The PDK used here is IHP SG13G2 with a modified .lib file: the timing, capacitance and power values were changed, while the .lef, .gds and wire RC files are unchanged. All results below are for the modified .lib, and differ from what the original PDK gives.

## src/rtl/aha_reset_seq_pkg.sv

```systemverilog
// Shared state type and counter-sizing helpers for the multi-channel reset sequencer.
package aha_reset_seq_pkg;

  typedef enum logic [1:0] {
    HOLD = 2'd0,
    WAIT = 2'd1,
    PEND = 2'd2,
    RUN  = 2'd3
  } ch_state_e;

  function automatic int clog2(input int n);
    int r;
    r = 0;
    while ((1 << r) < n) r++;
    return r;
  endfunction

  // Hold counter counts HOLD_CYCLES-1 down to 0; never narrower than one bit.
  function automatic int hold_w(input int hold_cycles);
    return (clog2(hold_cycles) < 1) ? 1 : clog2(hold_cycles);
  endfunction

  function automatic int gap_w(input int gap_cycles);
    return (clog2(gap_cycles + 1) < 1) ? 1 : clog2(gap_cycles + 1);
  endfunction

endpackage

```

## src/rtl/aha_reset_seq_channel.sv

```systemverilog
// One reset channel: HOLD/WAIT/PEND/RUN FSM plus its minimum-hold counter.
// qn/ack are registered; pend feeds the arbiter, run is the next-cycle RUN flag.
module aha_reset_seq_channel
  import aha_reset_seq_pkg::*;
#(
  parameter int HOLD_CYCLES = 8
) (
  input  logic clk,
  input  logic rst_n,
  input  logic req,
  input  logic grant,
  output logic pend,
  output logic qn,
  output logic ack,
  output logic run
);

  localparam int                HOLD_W      = hold_w(HOLD_CYCLES);
  localparam logic [HOLD_W-1:0] HOLD_RELOAD = HOLD_W'(HOLD_CYCLES - 1);

  ch_state_e         state_q, state_d;
  logic [HOLD_W-1:0] cnt_q, cnt_d;
  logic              qn_q, qn_d;
  logic              ack_q, ack_d;

  always_comb begin
    state_d = state_q;
    cnt_d   = cnt_q;
    unique case (state_q)
      HOLD: begin
        if (cnt_q == '0) state_d = req ? WAIT : PEND;
        else             cnt_d   = cnt_q - 1'b1;
      end
      WAIT: if (!req) state_d = PEND;
      // The arbiter never grants a channel whose req is high, so req always wins.
      PEND: begin
        if (req)        state_d = WAIT;
        else if (grant) state_d = RUN;
      end
      RUN: begin
        if (req) begin
          state_d = HOLD;
          cnt_d   = HOLD_RELOAD;
        end
      end
      default: state_d = HOLD;
    endcase
    qn_d  = (state_d == RUN);
    ack_d = (state_d == WAIT);
  end

  always_ff @(posedge clk) begin
    if (!rst_n) begin
      state_q <= HOLD;
      cnt_q   <= HOLD_RELOAD;
      qn_q    <= 1'b0;
      ack_q   <= 1'b0;
    end else begin
      state_q <= state_d;
      cnt_q   <= cnt_d;
      qn_q    <= qn_d;
      ack_q   <= ack_d;
    end
  end

  assign pend = (state_q == PEND);
  assign qn   = qn_q;
  assign ack  = ack_q;
  assign run  = (state_d == RUN);

endmodule

```

## src/rtl/aha_reset_sequencer.sv

```systemverilog
// Multi-channel reset sequencer: per-channel REQ/ACK handshakes with staggered, lowest-first releases.
// Optional: define AHA_RESET_SEQ_REQ_SYNC_EN to pass each REQ bit through a 2-flop synchronizer.
module aha_reset_sequencer
  import aha_reset_seq_pkg::*;
#(
  parameter int NUM_CH      = 4,
  parameter int HOLD_CYCLES = 8,
  parameter int GAP_CYCLES  = 2
) (
  input  logic              CLK,
  input  logic              RESETn,
  input  logic [NUM_CH-1:0] REQ,
  output logic [NUM_CH-1:0] ACK,
  output logic [NUM_CH-1:0] Qn,
  output logic              BUSY
);

  localparam int               GAP_W      = gap_w(GAP_CYCLES);
  localparam logic [GAP_W-1:0] GAP_RELOAD = GAP_W'(GAP_CYCLES);

  logic [NUM_CH-1:0] req_s;
  logic [NUM_CH-1:0] pend;
  logic [NUM_CH-1:0] run_nxt;
  logic [NUM_CH-1:0] grant;
  logic              granted;
  logic [GAP_W-1:0]  gap_q, gap_d;
  logic              busy_q, busy_d;

`ifdef AHA_RESET_SEQ_REQ_SYNC_EN
  logic [NUM_CH-1:0] req_meta_q, req_meta_d;
  logic [NUM_CH-1:0] req_sync_q, req_sync_d;

  always_comb begin
    req_meta_d = REQ;
    req_sync_d = req_meta_q;
  end

  always_ff @(posedge CLK) begin
    if (!RESETn) begin
      req_meta_q <= '0;
      req_sync_q <= '0;
    end else begin
      req_meta_q <= req_meta_d;
      req_sync_q <= req_sync_d;
    end
  end

  assign req_s = req_sync_q;
`else
  assign req_s = REQ;
`endif

  // Single grant per cycle to the lowest pending channel whose request is low.
  always_comb begin
    grant   = '0;
    granted = 1'b0;
    if (gap_q == '0) begin
      for (int i = 0; i < NUM_CH; i++) begin
        if (!granted && pend[i] && !req_s[i]) begin
          grant[i] = 1'b1;
          granted  = 1'b1;
        end
      end
    end
    gap_d = gap_q;
    if (granted)           gap_d = GAP_RELOAD;
    else if (gap_q != '0)  gap_d = gap_q - 1'b1;
    busy_d = ~&run_nxt;
  end

  always_ff @(posedge CLK) begin
    if (!RESETn) begin
      gap_q  <= '0;
      busy_q <= 1'b1;
    end else begin
      gap_q  <= gap_d;
      busy_q <= busy_d;
    end
  end

  assign BUSY = busy_q;

  for (genvar i = 0; i < NUM_CH; i++) begin : g_ch
    aha_reset_seq_channel #(
      .HOLD_CYCLES(HOLD_CYCLES)
    ) u_ch (
      .clk  (CLK),
      .rst_n(RESETn),
      .req  (req_s[i]),
      .grant(grant[i]),
      .pend (pend[i]),
      .qn   (Qn[i]),
      .ack  (ACK[i]),
      .run  (run_nxt[i])
    );
  end

endmodule
```

## config.mk

```make
export PLATFORM = ihp-sg13g2
export DESIGN_NAME = aha_reset_sequencer
export DESIGN_NICKNAME = d
export VERILOG_FILES = /design/src/rtl/aha_reset_seq_pkg.sv /design/src/rtl/aha_reset_seq_channel.sv /design/src/rtl/aha_reset_sequencer.sv
export SDC_FILE = /design/constraint.sdc
export NUM_CORES = 1
export LEC_CHECK = 0
export ABC_AREA = 1
export BUFFER_PORTS_ARGS = -buffer_cell sg13g2_buf_2
export CAP_MARGIN = 0
export CORE_ASPECT_RATIO = 1.25
export CORE_MARGIN = 24
export CORE_UTILIZATION = 55
export CTS_CLUSTER_SIZE = 8
export DETAILED_ROUTE_END_ITERATION = 8
export GPL_ROUTABILITY_DRIVEN = 0
export LIB_FILES = /design/modified/sg13g2_stdcell_typ_1p20V_25C.lib
export PLACE_DENSITY = 0.86
export REMOVE_ABC_BUFFERS = 1
export SLEW_MARGIN = 20
export SYNTH_ARGS = -nofsm -noshare
export SYNTH_HDL_FRONTEND = slang
export SYNTH_SLANG_ARGS = --single-unit
```

## constraint.sdc

```tcl
create_clock -name CLK -period 2.8 [get_ports CLK]
set_input_delay 0.42 -clock CLK [delete_from_list [all_inputs] [get_ports CLK]]
set_output_delay 0.42 -clock CLK [all_outputs]
set_load 0.01 [all_outputs]
```

## ihp-sg13g2_excerpts/config.mk

```make
# Excerpt of ihp-sg13g2/config.mk
# A value set with ?= is a default, which the design's own settings replace.
export DONT_USE_CELLS += \
sg13g2_lgcp_1 \
sg13g2_sighold \
sg13g2_slgcp_1 \
sg13g2_dfrbp_2
export MIN_ROUTING_LAYER    ?= Metal2
export MAX_ROUTING_LAYER    ?= Metal5
```

## ihp-sg13g2_excerpts/tech.lef

```lef
# Excerpt of ihp-sg13g2/lef/sg13g2_tech.lef
LAYER Metal1
  TYPE ROUTING ;
  DIRECTION HORIZONTAL ;
  PITCH 0.42 ;
  WIDTH 0.16 ;
END Metal1
LAYER Metal2
  TYPE ROUTING ;
  DIRECTION VERTICAL ;
  PITCH 0.48 ;
  WIDTH 0.20 ;
END Metal2
LAYER Metal3
  TYPE ROUTING ;
  DIRECTION HORIZONTAL ;
  PITCH 0.42 ;
  WIDTH 0.20 ;
END Metal3
LAYER Metal4
  TYPE ROUTING ;
  DIRECTION VERTICAL ;
  PITCH 0.48 ;
  WIDTH 0.20 ;
END Metal4
LAYER Metal5
  TYPE ROUTING ;
  DIRECTION HORIZONTAL ;
  PITCH 0.42 ;
  WIDTH 0.20 ;
END Metal5
# Excerpt of ihp-sg13g2/lef/sg13g2_stdcell.lef
SITE CoreSite
  CLASS CORE ;
  SIZE 0.48 BY 3.78 ;
END CoreSite
```

## ihp-sg13g2_excerpts/setRC.tcl

```tcl
# Excerpt of ihp-sg13g2/setRC.tcl
# kohm/um and pF/um, for estimates until the routed wires are extracted.
set_layer_rc -layer Metal2 -resistance 2.53519E-03 -capacitance 1.69121E-04
set_layer_rc -layer Metal3 -resistance 1.54329E-03 -capacitance 1.82832E-04
set_layer_rc -layer Metal4 -resistance 6.31424E-04 -capacitance 1.66454E-04
set_layer_rc -layer Metal5 -resistance 6.84051E-04 -capacitance 8.57431E-05
set_wire_rc -signal -resistance 2.07259E-03 -capacitance 1.73072E-04
set_wire_rc -clock -resistance 2.48603E-03 -capacitance 1.44812E-04
```

## ihp-sg13g2_excerpts/modified/cells.lib

```liberty
/* Modified .lib (not the original IHP SG13G2 values) */
/* Excerpt of the modified library that the flow read. Cells: for some kinds of gate, the type with
   the most instances after synthesis. Some cells of the worst setup path after layout are included.
   Some of that path's arcs have their delay table, with only the index points near the path's slews
   and loads. The other tables are samples, cut to their first index points. Everything else is left
   out. */
/* /design/modified/sg13g2_stdcell_typ_1p20V_25C.lib (modified) */
library (sg13g2_stdcell_typ_1p20V_25C) {
  delay_model : table_lookup;
  capacitive_load_unit (1,pf);
  leakage_power_unit : "1pW";
  time_unit : "1ns";
  voltage_unit : "1V";
  input_threshold_pct_fall : 50;
  input_threshold_pct_rise : 50;
  nom_voltage : 1.2;
  output_threshold_pct_fall : 50;
  output_threshold_pct_rise : 50;
  slew_lower_threshold_pct_fall : 20;
  slew_lower_threshold_pct_rise : 20;
  slew_upper_threshold_pct_fall : 80;
  slew_upper_threshold_pct_rise : 80;
  power_lut_template (POWER_7x7ds1) {
    variable_1 : input_transition_time;
    variable_2 : total_output_net_capacitance;
  }
  lu_table_template (TIMING_DELAY_7x7ds1) {
    variable_1 : input_net_transition;
    variable_2 : total_output_net_capacitance;
  }
  power_lut_template (passive_POWER_7x1ds1) {
    variable_1 : input_transition_time;
  }
  cell (sg13g2_a21oi_1) {
    area : 9.072;
    cell_leakage_power : 193.466;
    pin (Y) {
      direction : "output";
      function : "!((A1*A2)+B1)";
      timing () {
        related_pin : "A1";
        timing_sense : negative_unate;
        timing_type : combinational;
        cell_rise (TIMING_DELAY_7x7ds1) {
          index_1 ("0.0186, 0.0966");
          index_2 ("0.001, 0.0234, 0.039");
          values ( \
            "0.0708344, 0.269842, 0.405791", \
            "0.109698, 0.318855, 0.455445" \
          );
        }
      }
    }
    pin (A1) {
      direction : "input";
      capacitance : 0.0029235;
    }
    pin (A2) {
      direction : "input";
      capacitance : 0.00295801;
    }
    pin (B1) {
      direction : "input";
      capacitance : 0.00279194;
    }
  }
  cell (sg13g2_and3_1) {
    area : 12.7008;
    cell_leakage_power : 164.261;
    pin (X) {
      direction : "output";
      function : "(A*B*C)";
      timing () {
        related_pin : "A";
        timing_sense : positive_unate;
        timing_type : combinational;
        cell_rise (TIMING_DELAY_7x7ds1) {
          index_1 ("0.0186, 0.0966");
          index_2 ("0.001, 0.0234");
          values ( \
            "0.0863044, 0.158888", \
            "0.116832, 0.189905" \
          );
        }
      }
    }
    pin (A) {
      direction : "input";
      capacitance : 0.00215536;
    }
    pin (B) {
      direction : "input";
      capacitance : 0.00213725;
    }
    pin (C) {
      direction : "input";
      capacitance : 0.00214411;
    }
  }
  cell (sg13g2_buf_1) {
    area : 7.2576;
    cell_leakage_power : 196.364;
    pin (X) {
      direction : "output";
      function : "A";
      timing () {
        related_pin : "A";
        timing_sense : positive_unate;
        timing_type : combinational;
        cell_rise (TIMING_DELAY_7x7ds1) {
          index_1 ("0.0186, 0.0966");
          index_2 ("0.001, 0.0234, 0.039");
          values ( \
            "0.0482099, 0.111856, 0.154124", \
            "0.0804851, 0.144751, 0.187089" \
          );
        }
      }
    }
    pin (A) {
      direction : "input";
      capacitance : 0.00187861;
    }
  }
  cell (sg13g2_dfrbpq_1) {
    area : 48.9888;
    cell_leakage_power : 566.673;
    pin (Q) {
      direction : "output";
      function : "IQ";
      timing () {
        related_pin : "CLK";
        timing_sense : non_unate;
        timing_type : rising_edge;
        cell_rise (TIMING_DELAY_7x7ds1) {
          index_1 ("0.0186, 0.0966, 0.174");
          index_2 ("0.001, 0.0234");
          values ( \
            "0.190701, 0.270298", \
            "0.236537, 0.316836", \
            "0.267853, 0.348005" \
          );
        }
      }
    }
    pin (CLK) {
      direction : "input";
      capacitance : 0.00290816;
      internal_power () {
        rise_power (passive_POWER_7x1ds1) {
          index_1 ("0.0186, 0.0966, 0.174");
          values ( \
            "0.0082851, 0.00799537, 0.00801517" \
          );
        }
      }
    }
    pin (D) {
      direction : "input";
      capacitance : 0.0014906;
    }
    pin (RESET_B) {
      direction : "input";
      capacitance : 0.00534099;
    }
    ff (IQ,IQN) {
      clear : "RESET_B'";
      clocked_on : "CLK";
      next_state : "D";
    }
  }
  cell (sg13g2_inv_1) {
    area : 5.4432;
    cell_leakage_power : 115.926;
    pin (Y) {
      direction : "output";
      function : "!(A)";
      internal_power () {
        related_pin : "A";
        rise_power (POWER_7x7ds1) {
          index_1 ("0.0186, 0.0966, 0.174");
          index_2 ("0.001, 0.0234, 0.039");
          values ( \
            "0.00147282, 0.00189395, 0.00188816", \
            "0.00147238, 0.00165952, 0.00173388", \
            "0.00165036, 0.0016055, 0.00165042" \
          );
        }
      }
    }
    pin (A) {
      direction : "input";
      capacitance : 0.00278143;
    }
  }
  cell (sg13g2_inv_4) {
    area : 10.8864;
    pin (Y) {
      direction : "output";
      function : "!(A)";
      timing () {
        related_pin : "A";
        timing_sense : negative_unate;
        timing_type : combinational;
        cell_fall (TIMING_DELAY_7x7ds1) {
          index_1 ("0.0966, 0.174");
          index_2 ("0.001, 0.0936");
          values ( \
            "0.0345387, 0.127091", \
            "0.0431286, 0.163757" \
          );
        }
      }
    }
    pin (A) {
      direction : "input";
      capacitance : 0.0108845;
    }
  }
  cell (sg13g2_nand2_1) {
    area : 7.2576;
    cell_leakage_power : 167.366;
    pin (Y) {
      direction : "output";
      function : "!(A*B)";
    }
    pin (A) {
      direction : "input";
      capacitance : 0.00239532;
    }
    pin (B) {
      direction : "input";
      capacitance : 0.00247184;
    }
  }
  cell (sg13g2_nand3_1) {
    area : 9.072;
    pin (Y) {
      direction : "output";
      function : "!(A*B*C)";
      timing () {
        related_pin : "B";
        timing_sense : negative_unate;
        timing_type : combinational;
        cell_rise (TIMING_DELAY_7x7ds1) {
          index_1 ("0.0186, 0.0966");
          index_2 ("0.001, 0.0234, 0.039");
          values ( \
            "0.0496225, 0.1564, 0.229189", \
            "0.095839, 0.229191, 0.303946" \
          );
        }
      }
    }
    pin (A) {
      direction : "input";
      capacitance : 0.00239021;
    }
    pin (B) {
      direction : "input";
      capacitance : 0.00249788;
    }
    pin (C) {
      direction : "input";
      capacitance : 0.00247271;
    }
  }
  cell (sg13g2_nor2_1) {
    area : 7.2576;
    cell_leakage_power : 98.679;
    pin (Y) {
      direction : "output";
      function : "!(A+B)";
      timing () {
        related_pin : "A";
        timing_sense : negative_unate;
        timing_type : combinational;
        cell_rise (TIMING_DELAY_7x7ds1) {
          index_1 ("0.0186, 0.0966, 0.174");
          index_2 ("0.001, 0.0234, 0.039");
          values ( \
            "0.0658582, 0.27148, 0.412433", \
            "0.103009, 0.320343, 0.46177", \
            "0.123195, 0.362978, 0.506209" \
          );
        }
      }
      internal_power () {
        related_pin : "B";
        rise_power (POWER_7x7ds1) {
          index_1 ("0.0186, 0.0966");
          index_2 ("0.001, 0.0234, 0.039");
          values ( \
            "0.00165321, 0.00196243, 0.00196429", \
            "0.00159147, 0.00177497, 0.00180125" \
          );
        }
      }
    }
    pin (A) {
      direction : "input";
      capacitance : 0.00240214;
    }
    pin (B) {
      direction : "input";
      capacitance : 0.00230606;
    }
  }
  cell (sg13g2_o21ai_1) {
    area : 9.072;
    cell_leakage_power : 187.427;
    pin (Y) {
      direction : "output";
      function : "!((A1+A2)*B1)";
      timing () {
        related_pin : "A2";
        timing_sense : negative_unate;
        timing_type : combinational;
        cell_rise (TIMING_DELAY_7x7ds1) {
          index_1 ("0.0186, 0.0966, 0.174");
          index_2 ("0.001, 0.0234");
          values ( \
            "0.0812925, 0.300746", \
            "0.122177, 0.350269", \
            "0.150873, 0.398645" \
          );
        }
      }
    }
    pin (A1) {
      direction : "input";
      capacitance : 0.00246123;
    }
    pin (A2) {
      direction : "input";
      capacitance : 0.00243864;
    }
    pin (B1) {
      direction : "input";
      capacitance : 0.00234303;
    }
  }
  cell (sg13g2_or3_1) {
    area : 12.7008;
    cell_leakage_power : 141.431;
    pin (X) {
      direction : "output";
      function : "(A+B+C)";
      timing () {
        related_pin : "A";
        timing_sense : positive_unate;
        timing_type : combinational;
        cell_rise (TIMING_DELAY_7x7ds1) {
          index_1 ("0.0186, 0.0966, 0.174");
          index_2 ("0.001, 0.0234");
          values ( \
            "0.0703665, 0.144095", \
            "0.114932, 0.18909", \
            "0.145231, 0.220579" \
          );
        }
      }
    }
    pin (A) {
      direction : "input";
      capacitance : 0.00228292;
    }
    pin (B) {
      direction : "input";
      capacitance : 0.00222431;
    }
    pin (C) {
      direction : "input";
      capacitance : 0.00211471;
    }
  }
  cell (sg13g2_tiehi) {
    area : 7.2576;
    cell_leakage_power : 124.842;
    pin (L_HI) {
      direction : "output";
      function : "1";
    }
  }
  cell (sg13g2_xor2_1) {
    area : 14.5152;
    cell_leakage_power : 256.896;
    pin (X) {
      direction : "output";
      function : "(A^B)";
      timing () {
        related_pin : "A";
        timing_sense : non_unate;
        timing_type : combinational;
        cell_rise (TIMING_DELAY_7x7ds1) {
          index_1 ("0.0186, 0.0966");
          index_2 ("0.001, 0.0234, 0.039");
          values ( \
            "0.0781058, 0.253587, 0.373774", \
            "0.116162, 0.29761, 0.418188" \
          );
        }
      }
    }
    pin (A) {
      direction : "input";
      capacitance : 0.00436641;
    }
    pin (B) {
      direction : "input";
      capacitance : 0.00390306;
    }
  }
}
```

# results with the modified .lib
The excerpt's cells in the synthesized netlist
Cells by type
  inv_1: number 33, area of all instances 179.6 µm²
  dfrbpq_1: number 31, area of all instances 1518.7 µm²
  nor2_1: number 23, area of all instances 166.9 µm²
  nand2_1: number 22, area of all instances 159.7 µm²
  o21ai_1: number 12, area of all instances 108.9 µm²
  a21oi_1: number 11, area of all instances 99.8 µm²
  buf_1: number 10, area of all instances 72.6 µm²
  nand3_1: number 8, area of all instances 72.6 µm²
  and3_1: number 7, area of all instances 88.9 µm²
  inv_4: number 2, area of all instances 21.8 µm²
  xor2_1: number 1, area of all instances 14.5 µm²
  or3_1: number 1, area of all instances 12.7 µm²
  tiehi: number 1, area of all instances 7.3 µm²
  other types (11): number 32, area of all instances 339.3 µm²
  all cells: number 194, area of all instances 2863.1 µm²

Worst setup path after layout, arc by arc
With extracted wires. A load is pins plus wire; the timer also models wire resistance, so a delay can differ from the table's value at that load.
Start of the path
  path type: register to register
  launch clock arrival: 0.1984 ns
Arcs
  dfrbpq_1: timing arc CLK -> Q, edges rise -> rise, input wire delay 0.0000 ns, slew at the input 0.0344 ns, output load 0.0232 pF, cell delay 0.2789 ns, output arrival 0.4773 ns
  inv_4: timing arc A -> Y, edges rise -> fall, input wire delay 0.0002 ns, slew at the input 0.1223 ns, output load 0.0059 pF, cell delay 0.0428 ns, output arrival 0.5203 ns
  nand3_1: timing arc B -> Y, edges fall -> rise, input wire delay 0.0000 ns, slew at the input 0.0291 ns, output load 0.0079 pF, cell delay 0.0899 ns, output arrival 0.6102 ns
  inv_1: timing arc A -> Y, edges rise -> fall, input wire delay 0.0000 ns, slew at the input 0.0844 ns, output load 0.0030 pF, cell delay 0.0465 ns, output arrival 0.6567 ns
  o21ai_1: timing arc A2 -> Y, edges fall -> rise, input wire delay 0.0000 ns, slew at the input 0.0300 ns, output load 0.0134 pF, cell delay 0.2093 ns, output arrival 0.8660 ns
  nand2_2: timing arc A -> Y, edges rise -> fall, input wire delay 0.0001 ns, slew at the input 0.2251 ns, output load 0.0135 pF, cell delay 0.1829 ns, output arrival 1.0490 ns
  o21ai_1: timing arc A2 -> Y, edges fall -> rise, input wire delay 0.0001 ns, slew at the input 0.1367 ns, output load 0.0042 pF, cell delay 0.1715 ns, output arrival 1.2206 ns
  nand3b_1: timing arc B -> Y, edges rise -> fall, input wire delay 0.0000 ns, slew at the input 0.1299 ns, output load 0.0025 pF, cell delay 0.1651 ns, output arrival 1.3858 ns
End of the path
  data arrival time: 1.3858 ns
  data required time: 2.8294 ns
  path slack: 1.4436 ns

# results with the modified .lib
==> key figures <==
Run status
  • Outcome: finished, final reports clean

Synthesis
  • Count leader, synth: inv_1
  • Cell accounting for the most synthesized area: dfrbpq_1
  • Synth Register Bits: 31
  • Top_reg_cell synth: dfrbpq_1
  • Syn avg cell area: 14.8 µm²
  • Cell variety after synth: 24
  • Ys Warns: 1
  • Synth top area cells: dfrbpq_1, inv_1, nor2_1
  • Cells after Synth: 194
  • Post-Syn Area: 0.00286 mm²
  • Register area share after synthesis: 53.0%
  • Most frequent cells after synthesis: inv_1, dfrbpq_1, nor2_1
  • Post-synth top area share: 53.0%

Timing
  • Tmin final: 1.36 ns
  • Tightest Pin Transition: 0.225 ns
  • Pins over their fanout limit: 0
  • Tcrit/Tclk final: 48.4%
  • Setup tns final: 0 ns
  • Worst slew margin: 91.0%
  • Setup Viol. Count Final: 0
  • Hold Slack: 0.358 ns
  • Fmax: 0.737 GHz
  • Pins Over Slew Limit: 0
  • RSZ-0062 raised after global routing: no
  • Clock Skew: 0.00369 ns
  • Final hold violation count: 0

Routing
  • DRC: 0
  • WL Metal4: 95 µm
  • Drt initial violations: 88
  • Vias: 1211
  • WL/cell: 16.0 µm
  • Routed Metal3 length: 1570 µm
  • DR vias/cell: 5.00
  • Total wire length: 3860 µm
  • Remaining antenna violation count: 0
  • Metal2 Routed Length: 2200 µm
  • Pre-Repair DR Iteration Count: 4

Setup path
  • Cell Chain, Critical Path: inv_4 -> nand3_1 -> inv_1 -> o21ai_1 -> nand2_2 -> o21ai_1 -> nand3b_1
  • Worst reg2reg path depth: 7
  • CP Capture Type: register
  • Worst r2r src: g_ch[3].u_ch.cnt_q[0]
  • WP data required: 2.83 ns
  • Most used cell, CP: o21ai_1
  • Worst reg-to-reg setup slack: 1.44 ns
  • CP Data Arrival Time: 1.39 ns
  • Slowest CP cell: dfrbpq_1
  • Largest fanout on the critical path: 4
  • Kind of start point of the critical path: register
  • Reg-to-Reg End: g_ch[3].u_ch.cnt_q[2]
  • Kind of critical path: reg -> reg
  • Highest cell delay on the worst timing path: 0.28 ns

Layout
  • Synthesis-to-finish area growth: 15.6%
  • Final core occ: 68.1%
  • Fin nets: 249
  • Diode count: 0
  • Ratio of cells with drive above 1 in the final layout: 16.9%
  • Fillers: 262

Clock network
  • CTS buffer count: 9
  • Post-CTS setup buffer count: 0
  • Clk Latency, worst-skew pair: 0.20 ns
  • H-tree depth: 3
  • CTS resizes: 0
  • CTS max path bufs: 2
  • CTS Sinks: 31
  • Clk slew on worst S/H paths: 0.04 ns
  • CTS tree: built
  • Clock root buffer master: buf_4
  • Post-CTS Hold Fix Bufs: 0

GRT
  • First-pass GRT wire length: 6440 µm
  • Largest net degree at the start of global routing: 9
  • Total GRT Usage: 4.17%
  • Congestion Overflow GR: 0
  • Initial antenna violation count: 0
  • Number of global-route vias before repair: 1202

Floorplan
  • Die H: 129 µm
  • FP Rows: 20
  • Initial core utilization: 58.9%
  • Die Span X: 113 µm
  • IO Pins: 15
  • Die area: 0.0145 mm²
  • # Taps: 0
  • Core area: 0.00486 mm²

Min path
  • Min-delay src: g_ch[0].u_ch.cnt_q[1]
  • Tightest Hold Check Type: reg -> reg
  • Hold path depth: 1
  • Hold EP: g_ch[0].u_ch.cnt_q[1]

Power
  • Power per Cell Area: 222 mW/mm²
  • Maximum VDD drop: 0.00233 V
  • Leakage power: 210 nW

Place
  • Detailed Place HPWL: 3120 µm
  • PortBufs: 14

Job
  • Max-cap violation count: 0
[power by group]
part	internal, W	switching, W	total [W]
logic	0.0000178	0.0000256	0.0000434
registers	0.000452	0.00000761	0.000460
clock network	0.000131	0.0000991	0.000231
[flip-flops by register name, summed over array words and instances, names as in the netlist]
register,flops
g_ch.u_ch.cnt_q,12
g_ch.u_ch.state_q,8
g_ch.u_ch.ack,4
g_ch.u_ch.qn,4
gap_q,2
BUSY,1
[critical path, delay by kind of cell, from the launching register on]
family                 cells  cell delay [ns]
DFF                        1             0.28
and+or+nand+nor            3             0.44
buffers and inverters      2             0.09
AOI/OAI and AO/OA          2             0.38
[routing by layer]
metal | GRT usage [%] | share of wire [%] | vias up
Metal4 | 0 | 2.5 | 0
Metal2 | 11.1 | 57 | 502
Metal1 | - | - | 686
Metal3 | 6.22 | 41 | 23
Metal5 | 0 | 0 | -
[worst max-delay path by stage]
stage | from | cells past startpoint | slack (ns) | to
floorplan | REQ[3] | 5 | 1.59 | g_ch[3].u_ch.cnt_q[2]
global placement | REQ[0] | 9 | 1.38 | BUSY
detailed placement | REQ[0] | 8 | 1.38 | BUSY
CTS | g_ch[2].u_ch.cnt_q[1] | 7 | 1.47 | BUSY
global route | g_ch[2].u_ch.cnt_q[1] | 7 | 1.30 | BUSY
finish | g_ch[3].u_ch.cnt_q[0] | 7 | 1.44 | g_ch[3].u_ch.cnt_q[2]
[stage by stage]
stage | worst slack (ns) | cells | power, W | area, µm²
2_1_floorplan | 1.59 | 214 | 0.000494 | 3010
5_1_grt | 1.30 | 242 | 0.000769 | 3310
3_5_place_dp | 1.38 | 232 | 0.000507 | 3160
4_1_cts | 1.47 | 242 | 0.000741 | 3310
3_3_place_gp | 1.38 | 232 | 0.000506 | 3160
6_report | 1.44 | 242 | 0.000734 | 3310
[kinds of logic after synthesis]
logic type | count (synthesis) | share of synthesized area (%)
compound gates | 23 | 7.29
buf+inv | 46 | 9.82
other cells | 1 | 0.253
flops | 31 | 53.0
xor+xnor | 1 | 0.507
simple gates | 92 | 29.1
[layout by cell type (no fill, tap or decap), drive strengths merged]
cell / instances
nand2b: 1
nand3b: 4
inv: 36
or3: 1
nor2: 29
xor2: 1
nand2: 27
tiehi: 31
a21oi: 11
and2: 5
o21ai: 12
and3: 7
nand4: 1
nor3: 6
nand3: 8
nor2b: 3
dfrbpq: 31
buf: 28
[area by class of cell]
| cell class | instances | area, µm² | share of cell area (%) |
|---|---|---|---|
| multi-input combinational | 116 | 1060 | 31.9 |
| timing repair buffer | 18 | 156 | 4.71 |
| tie | 31 | 225 | 6.80 |
| clock buffer | 10 | 145 | 4.39 |
| inverter | 36 | 209 | 6.30 |
| sequential | 31 | 1520 | 45.9 |
No activity file was read; power rests on OpenSTA's default activity.
